File: src/rtl/mon_pkg.sv
// Shared helpers for the multi-channel signed error monitor: width derivation and popcount.
package mon_pkg;

  localparam int unsigned MAX_CH = 16;
  localparam int unsigned PC_W   = 5;

  function automatic int unsigned clog2(input int unsigned n);
    int unsigned r;
    int unsigned v;
    r = 0;
    v = (n > 0) ? n - 1 : 0;
    while (v > 0) begin
      r = r + 1;
      v = v >> 1;
    end
    return r;
  endfunction

  // Index width that never collapses to zero bits.
  function automatic int unsigned ch_idx_w(input int unsigned n);
    return (clog2(n) > 0) ? clog2(n) : 1;
  endfunction

  function automatic logic [PC_W-1:0] popcount(input logic [MAX_CH-1:0] v);
    logic [PC_W-1:0] c;
    c = '0;
    for (int unsigned i = 0; i < MAX_CH; i++) c = c + PC_W'(v[i]);
    return c;
  endfunction

endpackage

File: src/rtl/multi_serror_monitor_if.sv
// Stimulus-side bundle for the monitor: statistics clear, channel enables, measured and reference buses.
interface multi_serror_monitor_if #(
  parameter int unsigned NUM_CH    = 2,
  parameter int unsigned DATAWIDTH = 32
);
  logic                          clear;
  logic [NUM_CH-1:0]             ch_en;
  logic [NUM_CH*DATAWIDTH-1:0]   meas;
  logic [NUM_CH*DATAWIDTH-1:0]   refd;

  modport master (output clear, ch_en, meas, refd);
  modport slave  (input  clear, ch_en, meas, refd);
endinterface

File: src/rtl/mon_delay_line.sv
// Fixed-depth shift register that aligns one reference channel with the measured path.
module mon_delay_line #(
  parameter int unsigned DATAWIDTH = 32,
  parameter int unsigned DEPTH     = 1
) (
  input  logic                 Clk,
  input  logic                 Rst,
  input  logic [DATAWIDTH-1:0] i_d,
  output logic [DATAWIDTH-1:0] o_q
);

  logic [DATAWIDTH-1:0] r_sr [DEPTH];

  always_ff @(posedge Clk) begin
    if (!Rst) begin
      for (int unsigned i = 0; i < DEPTH; i++) r_sr[i] <= '0;
    end else begin
      r_sr[0] <= i_d;
      for (int unsigned i = 1; i < DEPTH; i++) r_sr[i] <= r_sr[i-1];
    end
  end

  assign o_q = r_sr[DEPTH-1];

endmodule

File: src/rtl/multi_serror_monitor.sv
// NUM_CH-way tolerance compare of measured vs delayed reference outputs with
// post-reset valid gating, saturating error count and a frozen first-failure record.
module multi_serror_monitor
  import mon_pkg::*;
#(
  parameter int unsigned NUM_CH    = 2,
  parameter int unsigned DATAWIDTH = 32,
  parameter bit          SIGNED    = 1'b1,
  parameter int unsigned DELAY     = 2,
  parameter int unsigned REF_LAT   = 0,
  parameter int unsigned TOL       = 0,
  parameter int unsigned CNT_W     = 16,
  parameter int unsigned CYC_W     = 32
) (
  input  logic                            Clk,
  input  logic                            Rst,
  multi_serror_monitor_if.slave           bus,
  output logic                            valid,
  output logic [NUM_CH-1:0]               err,
  output logic                            err_sticky,
  output logic [CNT_W-1:0]                err_count,
  output logic                            first_valid,
  output logic [ch_idx_w(NUM_CH)-1:0]     first_ch,
  output logic [CYC_W-1:0]                first_cycle,
  output logic [DATAWIDTH-1:0]            first_meas,
  output logic [DATAWIDTH-1:0]            first_ref
);

  localparam int unsigned DW       = DATAWIDTH;
  localparam int unsigned DW1      = DATAWIDTH + 1;
  localparam int unsigned CH_IDX_W = ch_idx_w(NUM_CH);
  localparam int unsigned WAIT     = DELAY + REF_LAT;
  localparam int unsigned VCNT_W   = ch_idx_w(WAIT + 1);
  localparam int unsigned SUM_W    = ((CNT_W > PC_W) ? CNT_W : PC_W) + 1;
  localparam logic [DW:0]       TOL_V   = DW1'(TOL);
  localparam logic [CNT_W-1:0]  CNT_MAX = '1;

  logic [CYC_W-1:0]    r_cyc;
  logic [VCNT_W-1:0]   r_vcnt;
  logic                r_valid;
  logic [NUM_CH-1:0]   r_err;
  logic                r_sticky;
  logic [CNT_W-1:0]    r_cnt;
  logic                r_fvalid;
  logic [CH_IDX_W-1:0] r_fch;
  logic [CYC_W-1:0]    r_fcyc;
  logic [DW-1:0]       r_fmeas;
  logic [DW-1:0]       r_fref;

  logic [NUM_CH*DW-1:0] w_refd_dly;
  logic                 w_gate;
  logic [NUM_CH-1:0]    w_mis;
  logic [CH_IDX_W-1:0]  w_fch;
  logic [DW-1:0]        w_fmeas;
  logic [DW-1:0]        w_fref;
  logic [SUM_W-1:0]     w_sum;
  logic [CNT_W-1:0]     w_sat;

  // Reference alignment: a zero-latency setting is a straight wire.
  for (genvar g = 0; g < NUM_CH; g++) begin : g_ch
    if (REF_LAT == 0) begin : g_wire
      assign w_refd_dly[g*DW +: DW] = bus.refd[g*DW +: DW];
    end else begin : g_dly
      mon_delay_line #(.DATAWIDTH(DW), .DEPTH(REF_LAT)) u_dly (
        .Clk (Clk),
        .Rst (Rst),
        .i_d (bus.refd[g*DW +: DW]),
        .o_q (w_refd_dly[g*DW +: DW])
      );
    end
  end

  assign w_gate = r_valid || (WAIT == 0);

  // Diff at DW+1 bits cannot overflow, so |diff| never exceeds 2^DW-1.
  always_comb begin
    logic [DW:0] v_m;
    logic [DW:0] v_r;
    logic [DW:0] v_d;
    logic [DW:0] v_a;
    w_mis = '0;
    v_m   = '0;
    v_r   = '0;
    v_d   = '0;
    v_a   = '0;
    for (int unsigned i = 0; i < NUM_CH; i++) begin
      v_m = {SIGNED & bus.meas[i*DW + DW-1],   bus.meas[i*DW +: DW]};
      v_r = {SIGNED & w_refd_dly[i*DW + DW-1], w_refd_dly[i*DW +: DW]};
      v_d = v_m - v_r;
      v_a = v_d[DW] ? (~v_d + DW1'(1)) : v_d;
      w_mis[i] = w_gate && bus.ch_en[i] && (v_a > TOL_V);
    end
  end

  // Lowest-index mismatch wins the first-failure slot.
  always_comb begin
    w_fch   = '0;
    w_fmeas = '0;
    w_fref  = '0;
    for (int i = int'(NUM_CH) - 1; i >= 0; i--) begin
      if (w_mis[i]) begin
        w_fch   = CH_IDX_W'(i);
        w_fmeas = bus.meas[i*DW +: DW];
        w_fref  = w_refd_dly[i*DW +: DW];
      end
    end
  end

  assign w_sum = SUM_W'(r_cnt) + SUM_W'(popcount(MAX_CH'(w_mis)));
  assign w_sat = (w_sum > SUM_W'(CNT_MAX)) ? CNT_MAX : w_sum[CNT_W-1:0];

  always_ff @(posedge Clk) begin
    if (!Rst) begin
      r_cyc    <= '0;
      r_vcnt   <= '0;
      r_valid  <= 1'b0;
      r_err    <= '0;
      r_sticky <= 1'b0;
      r_cnt    <= '0;
      r_fvalid <= 1'b0;
      r_fch    <= '0;
      r_fcyc   <= '0;
      r_fmeas  <= '0;
      r_fref   <= '0;
    end else begin
      r_cyc <= r_cyc + CYC_W'(1);
      if (!r_valid) begin
        if ((WAIT <= 1) || (r_vcnt == VCNT_W'(WAIT - 1))) r_valid <= 1'b1;
        else r_vcnt <= r_vcnt + VCNT_W'(1);
      end
      r_err <= w_mis;
      if (bus.clear) begin
        r_cnt    <= '0;
        r_sticky <= 1'b0;
        r_fvalid <= 1'b0;
        r_fch    <= '0;
        r_fcyc   <= '0;
        r_fmeas  <= '0;
        r_fref   <= '0;
      end else begin
        r_cnt <= w_sat;
        if (|w_mis) r_sticky <= 1'b1;
        if (!r_fvalid && (|w_mis)) begin
          r_fvalid <= 1'b1;
          r_fch    <= w_fch;
          r_fcyc   <= r_cyc;
          r_fmeas  <= w_fmeas;
          r_fref   <= w_fref;
        end
      end
    end
  end

  assign valid       = r_valid;
  assign err         = r_err;
  assign err_sticky  = r_sticky;
  assign err_count   = r_cnt;
  assign first_valid = r_fvalid;
  assign first_ch    = r_fch;
  assign first_cycle = r_fcyc;
  assign first_meas  = r_fmeas;
  assign first_ref   = r_fref;

endmodule

File: src/flat_wrapper.sv
// flat-port wrapper written by rule: the top's interface ports become plain ports
module multi_serror_monitor_flat import mon_pkg::*;
#(
  parameter int unsigned NUM_CH    = 2,
  parameter int unsigned DATAWIDTH = 32,
  parameter bit          SIGNED    = 1'b1,
  parameter int unsigned DELAY     = 2,
  parameter int unsigned REF_LAT   = 0,
  parameter int unsigned TOL       = 0,
  parameter int unsigned CNT_W     = 16,
  parameter int unsigned CYC_W     = 32
)
  (Clk, Rst, valid, err, err_sticky, err_count, first_valid, first_ch, first_cycle, first_meas, first_ref, bus_clear, bus_ch_en, bus_meas, bus_refd);
  multi_serror_monitor_if #(.NUM_CH(NUM_CH), .DATAWIDTH(DATAWIDTH)) bus_i ();
  input  logic Clk;
  input  logic Rst;
  output logic valid;
  output logic [NUM_CH-1:0] err;
  output logic err_sticky;
  output logic [CNT_W-1:0] err_count;
  output logic first_valid;
  output logic [ch_idx_w(NUM_CH)-1:0] first_ch;
  output logic [CYC_W-1:0] first_cycle;
  output logic [DATAWIDTH-1:0] first_meas;
  output logic [DATAWIDTH-1:0] first_ref;
  input wire logic [$bits(bus_i.clear)-1:0] bus_clear;
  input wire logic [$bits(bus_i.ch_en)-1:0] bus_ch_en;
  input wire logic [$bits(bus_i.meas)-1:0] bus_meas;
  input wire logic [$bits(bus_i.refd)-1:0] bus_refd;
  assign bus_i.clear = bus_clear;
  assign bus_i.ch_en = bus_ch_en;
  assign bus_i.meas = bus_meas;
  assign bus_i.refd = bus_refd;
  multi_serror_monitor #(.NUM_CH(NUM_CH), .DATAWIDTH(DATAWIDTH), .SIGNED(SIGNED), .DELAY(DELAY), .REF_LAT(REF_LAT), .TOL(TOL), .CNT_W(CNT_W), .CYC_W(CYC_W)) u_core (.Clk(Clk), .Rst(Rst), .bus(bus_i), .valid(valid), .err(err), .err_sticky(err_sticky), .err_count(err_count), .first_valid(first_valid), .first_ch(first_ch), .first_cycle(first_cycle), .first_meas(first_meas), .first_ref(first_ref));
endmodule
File: config.mk
export PLATFORM = asap7
export DESIGN_NAME = multi_serror_monitor_flat
export DESIGN_NICKNAME = d
export VERILOG_FILES = /design/src/rtl/mon_pkg.sv /design/src/rtl/multi_serror_monitor_if.sv /design/src/rtl/mon_delay_line.sv /design/src/rtl/multi_serror_monitor.sv /design/src/flat_wrapper.sv
export SDC_FILE = /design/constraint.sdc
export NUM_CORES = 1
export LEC_CHECK = 0
export ABC_AREA = 1
export BUFFER_PORTS_ARGS = -buffer_cell BUFx2_ASAP7_75t_R
export CORE_MARGIN = 1.5
export CORE_UTILIZATION = 45
export CORNER = BC
export DETAILED_ROUTE_END_ITERATION = 7
export PLACE_DENSITY = 0.69
export SYNTH_ARGS = -nofsm -noshare
export SYNTH_HDL_FRONTEND = slang
export SYNTH_SLANG_ARGS = --single-unit
export TNS_END_PERCENT = 50
File: constraint.sdc
# times in ps, capacitances in fF
create_clock -name Clk -period 495 [get_ports Clk]
set_input_delay 49.5 -clock Clk [delete_from_list [all_inputs] [get_ports Clk]]
set_output_delay 49.5 -clock Clk [all_outputs]
set_load 0.5 [all_outputs]
[Word-level counts from Yosys, hierarchy flattened]
Index checks and enable logic that the tools add are counted.
Word-level totals
  output and inout port bits: 118
  register bits after elaboration: 152
  bits of input ports: 133
Operators by class
  muxes and demuxes: 11
  reduce and logical (&&, ||, !) cells: 9
  bitwise gates (word level): 5
  add/sub/neg operators: 8
  equality and inequality tests: 1
  magnitude comparators: 3
Operators with widths (number)
  $mux 32: 4
  $add 33x1->33 const B: 2
  $gt 33x1->1 const B: 2
  $mux 33: 2
  $not 33->33: 2
  $sub 32x32->33: 2
  $add 32x1->32 const B: 1
  $add 16x5->17: 1
  $gt 17x16->1 const B: 1
  $mux 16: 1
  $logic_and 1x1->1: 5
  $mux 1: 4
  $reduce_or 2->1: 2
  $not 1->1: 3
  $add 1x1->2: 1
  $add 2x1->2 const B: 1
  $eq 2x1->1 const B: 1
  $reduce_and 2->1: 1
  $logic_not 1->1: 1

[Logic depth before layout (Yosys ltp)]
Gate-level depths: netlist of the first run.
  word-level depth: 10
  depth in mapped cells: 27
  mapped depth without buffers: 25

[Least setup slack after synthesis of the first run]
Ideal clock, no wire load.
  kind: in2reg
  from: input bus_meas[5]
  to: register u_core.r_cnt[13], in the netlist u_core.err_count[13]
  cell stages on the path: 24
  setup time: 15.1 ps
  slack: -21.8 ps
  data arrival time: 501.7 ps
  required time: 479.9 ps
  cell sequence: BUFx3 XOR2x2 NOR2x2 AOI21x1 OAI21x1 AOI21x1 OAI21x1 XOR2x2 NAND2x1 NOR2x1 NAND2x1 NOR2x1 AOI21x1 BUFx3 FAx1 NOR2x1 AND3x1 NAND2x1 NOR2x1 AND3x1 AND3x1 AND3x1 XOR2x2 OA21x2
On the way
  word-level cells in the longest chain between the ends: 10
Ends and longest elaborated chain
  start, declared: RTL line flat_wrapper.sv:28  | input wire logic [$bits(bus_i.meas)-1:0] bus_meas;
  $sub 32x32->33 (*): RTL line multi_serror_monitor.sv:89  | v_d = v_m - v_r;
  $not 33->33: RTL line multi_serror_monitor.sv:90  | v_a = v_d[DW] ? (~v_d + DW1'(1)) : v_d;
  $add 33x1->33: RTL line multi_serror_monitor.sv:90
  $mux 33 (*): RTL line multi_serror_monitor.sv:90
  $gt 33x1->1 (*): RTL line multi_serror_monitor.sv:91  | w_mis[i] = w_gate && bus.ch_en[i] && (v_a > TOL_V);
  $logic_and 1x1->1 (*): RTL line multi_serror_monitor.sv:91
  net u_core.w_mis[0]: RTL line multi_serror_monitor.sv:52  | logic [NUM_CH-1:0] w_mis;
  $add 1x1->2 (*): RTL line mon_pkg.sv:27  | for (int unsigned i = 0; i < MAX_CH; i++) c = c + PC_W'(v[i]);
  $add 16x5->17 (*): RTL line multi_serror_monitor.sv:109  | assign w_sum = SUM_W'(r_cnt) + SUM_W'(popcount(MAX_CH'(w_mis)));
  $gt 17x16->1: RTL line multi_serror_monitor.sv:110  | assign w_sat = (w_sum > SUM_W'(CNT_MAX)) ? CNT_MAX : w_sum[CNT_W-1:0];
  $mux 16 (*): RTL line multi_serror_monitor.sv:110
  end signal, assigned: RTL line multi_serror_monitor.sv:141  | r_cnt <= w_sat;
  end, declared: RTL line multi_serror_monitor.sv:43  | logic [CNT_W-1:0] r_cnt;
Mark *: on every way through the listed nets, which the timed path passes. The rest lies on a longest branch.
A chain may end at the register's enable or synchronous reset.

[Worst setup path after layout of the first run]
  from: input bus_meas[33]
  to: register u_core.r_cnt[13], in the netlist u_core.err_count[13]
The elaborated chain is that of the path after synthesis.

==> results of run 1 <==
-- final timing paths --
check                   start                     to  cells after the start
max              bus_meas[33]   u_core.err_count[13]                     25
min              bus_meas[63]  u_core.first_meas[31]                      5
max reg2reg      u_core.valid   u_core.err_count[13]                     14
min reg2reg  u_core.r_cyc[21]       u_core.r_cyc[21]                      1
-- synthesized netlist by cell type (22+ instances only) --
| master | n |
|---|---|
| AND2x2 | 33 |
| AND3x1 | 33 |
| AOI21x1 | 165 |
| BUFx2 | 45 |
| BUFx3 | 22 |
| DFFHQNx1 | 152 |
| INVx1 | 335 |
| NAND2x1 | 297 |
| NAND2x2 | 80 |
| NOR2x1 | 295 |
| NOR2x2 | 156 |
| OA21x2 | 35 |
| OAI21x1 | 281 |
| XNOR2x2 | 41 |
| XOR2x2 | 113 |
-- routing by layer --
layer	track usage, %	vias up	part of all wire [%]	routed length, um
M7	0	-	0	0
M6	0	0	0	0
M5	2.711	0	3.9	233
M4	4.153	162	10	611
M3	21.09	761	48	2900
M2	22.67	9594	37	2247
M1	-	7302	-	-
-- registers in the layout, summed over array words and instances (netlist names) --
name                count
u_core.err_sticky       1
u_core.valid            1
u_core.err              2
u_core.first_ch         1
u_core.first_valid      1
u_core.first_cycle     32
u_core.r_vcnt           2
u_core.first_ref       32
u_core.r_cyc           32
u_core.err_count       16
u_core.first_meas      32
-- area by class of cell --
class	instances	area [um^2]	area share, %
Sequential cell	152	44.32	15.53
Inverter	336	14.73	5.158
Clock inverter	12	3.193	1.118
Multi-Input combinational cell	1586	180.2	63.13
Clock buffer	20	6.299	2.206
Timing Repair Buffer	394	31.70	11.10
Tap cell	172	5.016	1.757
-- per-stage QoR --
step | setup TNS [ps] | area, um^2 | utilization (%)
2_1_floorplan | 0 | 250.7 | -
3_5_place_dp | -9.306 | 276.0 | 50.48
5_1_grt | 0 | 285.5 | 52.22
3_3_place_gp | 0 | 276.0 | 50.48
6_report | 0 | 285.5 | 52.22
4_1_cts | 0 | 285.5 | 52.22
-- power breakdown --
group / total (W) / switching [W] / internal [W] / leakage, nW
registers: 0.000547 / 0.0000126 / 0.000534 / 25.0
logic: 0.00109 / 0.000672 / 0.000421 / 151
clock network: 0.000664 / 0.000265 / 0.000399 / 7.79
total: 0.00230 / 0.000950 / 0.00135 / 184
-- cells by family (layout without fill, tap and decap cells) --
logic type / count (synthesis) / in the layout / synth area share (%)
fa+ha+maj: 2 / 2 / 0.1339
simple gates: 928 / 928 / 38.81
compound gates: 501 / 501 / 22.98
buf+inv: 436 / 762 / 10.45
xor+xnor: 155 / 155 / 9.933
flops: 152 / 152 / 17.70
-- tightest hold or removal path: cells and delay by family --
| family | cells | cell delay, ps |
|---|---|---|
| AOI/OAI and AO/OA | 1 | 5 |
| and+or+nand+nor | 3 | 20 |
| buffers and inverters | 1 | 13 |
==> metrics, run 1 <==
outcome finished clean; total wire length 5.993 mm; non-filler cells, final around 2700; Die Wd between 20 and 30 um; CORE AREA 546.7 um^2; # Post-CTS Setup Buffers 0; hold buffer count at CTS 0; vias in the first global route 17190; Die H 26.59 um; most common cell after layout, fill and taps aside INVx1; CP Launch Type primary input; Seq/Total Area, Yosys roughly 18%; total congestion overflow 0; Yosys top cell area share between 10% and 20%; share of cells above drive strength 1 35.84%; Max Cap Violations 0; Tot GR Track Use a little over a tenth; Yosys top cell by area DFFHQNx1; Fin. Hold Viols 0; async set or reset register ratio after synthesis 0%; dpl hpwl roughly 5.4 mm; final net count around 2600; routed vias/inst approximately 6.7; filler cell count roughly 3000; syn_area_per_cell between 0.1 and 0.15 um^2; family with the most delay on the worst path simple AND/OR/NAND/NOR gates; Lkg Pwr about 180 nW; Cell Pwr Density ~8000 mW/mm^2; Netlist cell types 33; worst-skew pair later-pin latency approximately 66 ps; # rows 86; Port Buffers 250; TritonCTS Buffers 17; Post-Syn Area 250.4 um^2; DP Cell Count 2640; Buf/Inv on CP 2; clock sink count between 150 and 200; Worst path most repeated cell NOR2x1; crit-path max FO 6; WHS between 10 and 15 ps; top cells by area, synth DFFHQNx1 (18%), OAI21x1 (13%), NAND2x1 (10%); Final setup viols 0; gpl congestion just over 0.6; Synthesized Nets ~2300; clk_skew 8.181 ps; RSZ-0062 raised after global routing false; WS Path Type primary input to flop; Power Total between 0.002 and 0.0025 W; Cells after Synth ~2200; fin crit period approximately 440 ps; Hold WC Path Type primary input to flop; DR pass1 iterations 4; die area 707.0 um^2; worst slew pin tran 225.5 ps; fin crit share approximately nine tenths; Fmax ~2300 MHz; pre-CTS WS -4.707 ps; antenna diode count 0; Crit. End Element flop; Layout area overhead 14.00%; count of final max-slew check failures 0; Routed WL per cell 2.243 um; CP arrival between 400 and 500 ps; H-tree depth 4; r2r setup slk ~140 ps; initial core utilization 45.80%; CP required about 540 ps; antenna-violating nets left 0; peak supply drop between 0.003 and 0.004 V; max_slew headroom between 20% and 30%; most frequent cells in the layout INVx1 (334), NAND2x1 (297), NOR2x1 (294); CP peak stage delay 31 ps; clock-pin slew of the registers on the worst-case setup and hold paths between 10 and 15 ps; DRC 0; Critical-path top delay cell FAx1; Syn. warnings 1; dominant synthesized flop cell DFFHQNx1; root buffer cell BUFx8; pin count of the biggest net entering global routing 49; maximum clock insertion buffer count 2; Initial DRC Count 160; final worst slack ~52 ps; flops & latches, synth ~150; first-pass GRT wire length roughly 9.2 mm; Vias between 15000 and 20000; CTS tree built; post_cts resized 0; I/O pin total between 200 and 300
Power figures use the tool's default switching activity.
==> run 2, diff against run 1 <==
==> constraint.sdc (replaced) <==
# times in ps, capacitances in fF
create_clock -name Clk -period 495 [get_ports Clk]
set_input_delay 49.5 -clock Clk [delete_from_list [all_inputs] [get_ports Clk]]
set_output_delay 49.5 -clock Clk [all_outputs]
set_load 10 [all_outputs]
==> run 2 against run 1 <==
Against the previous run: routed wire length fell by 1.4%; design area fell by 1.3%; clock power fell by 3.3%; count of clock-buffer cells in the layout fell by 1; critical path type unchanged; cell count fell by 1.7%; non-clock buffer count fell by 44; via count fell by 0.96%; critical path depth did not move; hold slack improved by 3.7 ps.
==> metrics, run 2 (synthesis results as in run 1) <==
outcome finished clean; DP Cell Count 2596; Cell Pwr Density 8516 mW/mm^2; DR pass1 iterations 3; clock sink count 152; Port Buffers 250; die area slightly above 700 um^2; final worst slack a little over 60 ps; count of final max-slew check failures 0; CP required between 500 and 600 ps; clock-pin slew of the registers on the worst-case setup and hold paths ~12 ps; hold_sp bus_meas[63]; Routed WL per cell 2.250 um; pin count of the biggest net entering global routing 68; # rows 86; worst setup path start bus_meas[37]; Tot GR Track Use between 10% and 20%; CORE AREA between 500 and 600 um^2; # Post-CTS Setup Buffers 0; post_cts resized 0; routed vias/inst between 6 and 7; worst-skew pair later-pin latency 65 ps; Fmax around 2300 MHz; Lkg Pwr about 180 nW; Vias about 18000; worst slew pin tran 191.8 ps; pre-CTS WS -2.182 ps; H-tree depth 4; hold buffer count at CTS 0; antenna-violating nets left 0; total congestion overflow 0; non-filler cells, final around 2600; root buffer cell BUFx8; peak supply drop between 0.002 and 0.003 V; most frequent cells in the layout INVx1 (334), NAND2x1 (293), NOR2x1 (291); total wire length just under 6 mm; Crit Reg-Reg Startpoint u_core.r_cyc[0]; initial core utilization 45.80%; Die H roughly 27 um; Die Wd between 20 and 30 um; first-pass GRT wire length ~9.0 mm; RSZ-0062 raised after global routing false; fin crit period between 400 and 500 ps; Initial DRC Count between 150 and 200; Hold WC Path Type primary input to flop; fin crit share 87.52%; Layout area overhead 12.50%; Fin. Hold Viols 0; Power Total around 0.0024 W; Final setup viols 0; dpl hpwl roughly 5.2 mm; I/O pin total approximately 250; maximum clock insertion buffer count 2; CP Launch Type primary input; most common cell after layout, fill and taps aside INVx1; Max Cap Violations 0; crit-path max FO 6; share of cells above drive strength 1 between 30% and 40%; CTS tree built; TritonCTS Buffers 17; Crit. End Element flop; final net count 2577; max_slew headroom between 40% and 50%; DRC 0; gpl congestion 0.6193; antenna diode count 0; clk_skew between 5 and 6 ps; vias in the first global route roughly 17000; CP arrival 483 ps; WS Path Type primary input to flop
[run 2: cell count changes in the layout (fill, tap and decap cells not counted), sizes merged]
cell | before | now
BUF | 414 | 369
CKINVDC | 8 | 6
INV | 340 | 342
[run 2: path summary, 6_finish.rpt]
check,endpoint,slack [ps],cells after the start
hold / removal,u_core.first_meas[31],14,5
hold reg to reg,u_core.r_cyc[21],36,1
setup reg to reg,u_core.r_cyc[19],167,13
setup / recovery,u_core.err_count[13],62,25
[run 2: worst max-delay path, cell delays in order]
cell	delay, ps
BUFx2	15
XOR2x2	31
NOR2x1	16
AND2x2	21
NAND2x1	10
INVx1	9
NAND2x1	14
NAND2x1	13
AOI21x1	11
XNOR2x2	28
NAND2x1	10
NOR2x1	10
NAND2x1	10
NOR2x1	9
AOI21x1	21
FAx1	29
NOR2x1	16
AND3x4	23
NAND2x2	8
NOR2x1	12
AND3x2	27
AND3x4	23
AND3x1	19
XOR2x2	24
OA21x2	15
[run 2: where the power goes]
part | switching, W | internal (W)
sequential | 0.0000126 | 0.000534
combinational | 0.000794 | 0.000416
clock | 0.000255 | 0.000387
[run 2: final cells by class]
class | count | area, um^2
inverter | 336 | 14.73
timing repair buffer | 350 | 28.20
fill | 2889 | 265.0
clock inverter | 12 | 2.610
clock buffer | 19 | 6.182
tap | 172 | 5.016
multi-input combinational | 1586 | 180.6
sequential | 152 | 44.32
[run 2: through the flow]
step / hold WS [ps] / setup TNS, ps / instance area (um^2) / util (%)
finish: 14.37 / 0 / 281.7 / 51.53
global route: 12.63 / 0 / 281.7 / 51.53
CTS: 8.790 / 0 / 281.7 / 51.53
detailed placement: 36.57 / -3.467 / 272.9 / 49.92
global placement: 35.86 / 0 / 272.9 / 49.92
floorplan: 35.13 / 0 / 251.1 / -
[run 2: per-layer routing]
metal	vias up	routed length, um	track usage (%)
M3	780	2740	19.53
M4	167	564	3.325
M5	0	307	3.548
M1	7211	-	-
M6	0	0	0
M2	9490	2298	23.48
M7	-	0	0
==> run 3, diff against run 2 <==
--- a/config.mk
+++ b/config.mk
@@ -11,7 +11,8 @@
 export CORE_UTILIZATION = 45
 export CORNER = BC
 export DETAILED_ROUTE_END_ITERATION = 7
-export PLACE_DENSITY = 0.69
+export GPL_ROUTABILITY_DRIVEN = 0
+export PLACE_DENSITY = 0.66
 export SYNTH_ARGS = -nofsm -noshare
 export SYNTH_HDL_FRONTEND = slang
 export SYNTH_SLANG_ARGS = --single-unit
==> constraint.sdc (replaced) <==
# times in ps, capacitances in fF
create_clock -name Clk -period 560 [get_ports Clk]
set_input_delay 56 -clock Clk [delete_from_list [all_inputs] [get_ports Clk]]
set_output_delay 56 -clock Clk [all_outputs]
set_load 10 [all_outputs]
==> run 3 against run 2 <==
Against the previous run: die area did not move; non-clock buffer count fell by 76; critical path type unchanged; total power fell by 13%; design area fell by 2.7%; first-iteration DRC count rose by 1.7%.
==> metrics, run 3 (synthesis results as in run 1) <==
clock-pin slew of the registers on the worst-case setup and hold paths between 10 and 15 ps; worst-skew pair later-pin latency between 60 and 70 ps; CTS tree built; Die H approximately 27 um; clk_skew slightly below 8 ps; filler cell count 2921; hold-critical path endpoint u_core.first_ref[31]; Port Buffers 250; TritonCTS Buffers 17; hold buffer count at CTS 0; grt M2 use 22.86%; WHS Path Cells 5; Cell Pwr Density roughly 7600 mW/mm^2; total wire length 5.897 mm; die area between 700 and 800 um^2; most frequent cells in the layout INVx1 (334), NAND2x1 (297), NOR2x1 (294); root buffer cell BUFx8; CP arrival between 500 and 600 ps; # Post-CTS Setup Buffers 0; I/O pin total roughly 250; clock sink count about 150; peak supply drop between 0.003 and 0.004 V; reg2reg end u_core.err_count[12]; first-pass GRT wire length between 8 and 9 mm; post_cts resized 0; fin crit period around 480 ps; Final setup viols 0; CORE AREA roughly 550 um^2; max_slew headroom a little over a third; crit-path max FO 6; Routed WL per cell about 2.3 um; Layout area overhead 9.456%; Fin. Hold Viols 0; CP Launch Type primary input; Reg2Reg Depth 14; outcome finished clean; pin count of the biggest net entering global routing between 60 and 70; hold_sp bus_refd[63]; M3 GRT Util between 10% and 20%; r2r setup slk roughly 210 ps; fin crit share 85.10%; initial core utilization between 40% and 50%; vias in the first global route ~16000; Fmax 2098 MHz; most common cell after layout, fill and taps aside INVx1; RSZ-0062 raised after global routing false; gr busiest metal M2; Max Cap Violations 0; Hold WC Path Type primary input to flop; total congestion overflow 0; share of cells above drive strength 1 around 33%; dpl hpwl 5.213 mm; antenna-violating nets left 0; WS Path Type primary input to flop; worst setup path start bus_refd[37]; H-tree depth 4; Die Wd between 20 and 30 um; worst slew pin tran between 200 and 250 ps; setup TNS 0 ps; count of final max-slew check failures 0; # rows between 80 and 90; Crit. End Element flop; CP required 611 ps; Vias roughly 17000; Tot GR Track Use around a tenth; antenna diode count 0; WHS 15.99 ps; GR Layer Usage M4 3.052%; Lkg Pwr around 170 nW; Initial DRC Count around 180; routed vias/inst approximately 6.7; Crit Reg-Reg Startpoint u_core.valid; DR pass1 iterations 4; maximum clock insertion buffer count 2; final net count about 2500; DRC 0
## run 3: changes by cell type in the layout (fill, tap and decap cells not counted), sizes merged
cell and change:
BUF -78, CKINVDC +3
## run 3: stage by stage
step                total power, W  cells  utilization [%]  setup slack, ps  area [um^2]
finish                    0.002080   2552            50.14            83.44        274.1
detailed placement        0.001545   2520            48.47            18.37        265.0
CTS                       0.002091   2552            50.14            88.72        274.1
global route              0.002146   2552            50.14            68.40        274.1
global placement          0.001539   2520            48.47            23.09        265.0
floorplan                 0.001444   2174                -            32.64        250.4
## run 3: worst max path at each step
stage | end | slack, ps | cells after the start
6_report | u_core.err_count[12] | 83 | 25
5_1_grt | u_core.err_count[12] | 68 | 25
4_1_cts | u_core.err_count[13] | 89 | 25
3_5_place_dp | u_core.err_count[13] | 18 | 25
3_3_place_gp | u_core.err_count[13] | 23 | 25
2_1_floorplan | u_core.err_count[13] | 33 | 24
## run 3: metal layers
metal | part of all wire [%] | wire [um] | up-vias
M7 | 0 | 0 | -
M6 | 0 | 0 | 2
M5 | 5.5 | 325 | 4
M4 | 8.6 | 507 | 178
M3 | 47 | 2766 | 695
M2 | 39 | 2298 | 9234
M1 | - | - | 7063
## run 3: final cells by class
type                            instances  area (um^2)  share of cell area (%)
Multi-Input combinational cell       1586        180.0                   65.67
Sequential cell                       152        44.32                   16.17
Timing Repair Buffer                  274        20.91                   7.628
Inverter                              336        14.73                   5.373
Clock buffer                           17        5.307                   1.936
Tap cell                              172        5.016                   1.830
Clock inverter                         15        3.820                   1.394
## run 3: report_power, final
| part | switching (W) | internal, W |
|---|---|---|
| Combinational | 0.000696 | 0.000350 |
| Sequential | 0.0000111 | 0.000472 |
| Clock | 0.000243 | 0.000307 |
| Total | 0.000951 | 0.00113 |
## run 3: worst max-delay path, stage by stage
cell,delay (ps)
BUFx2,18
XOR2x2,34
NOR2x1,16
AND2x2,23
NAND2x1,12
INVx1,8
NAND2x1,14
NAND2x1,13
AOI21x1,11
XNOR2x2,28
NAND2x1,9
NOR2x1,10
NAND2x1,10
NOR2x1,9
AOI21x1,22
FAx1,30
NOR2x1,20
AND3x1,29
NAND2x1,13
NOR2x1,14
AND3x1,26
AND3x1,32
AND3x1,23
XOR2x2,24
OA21x2,15
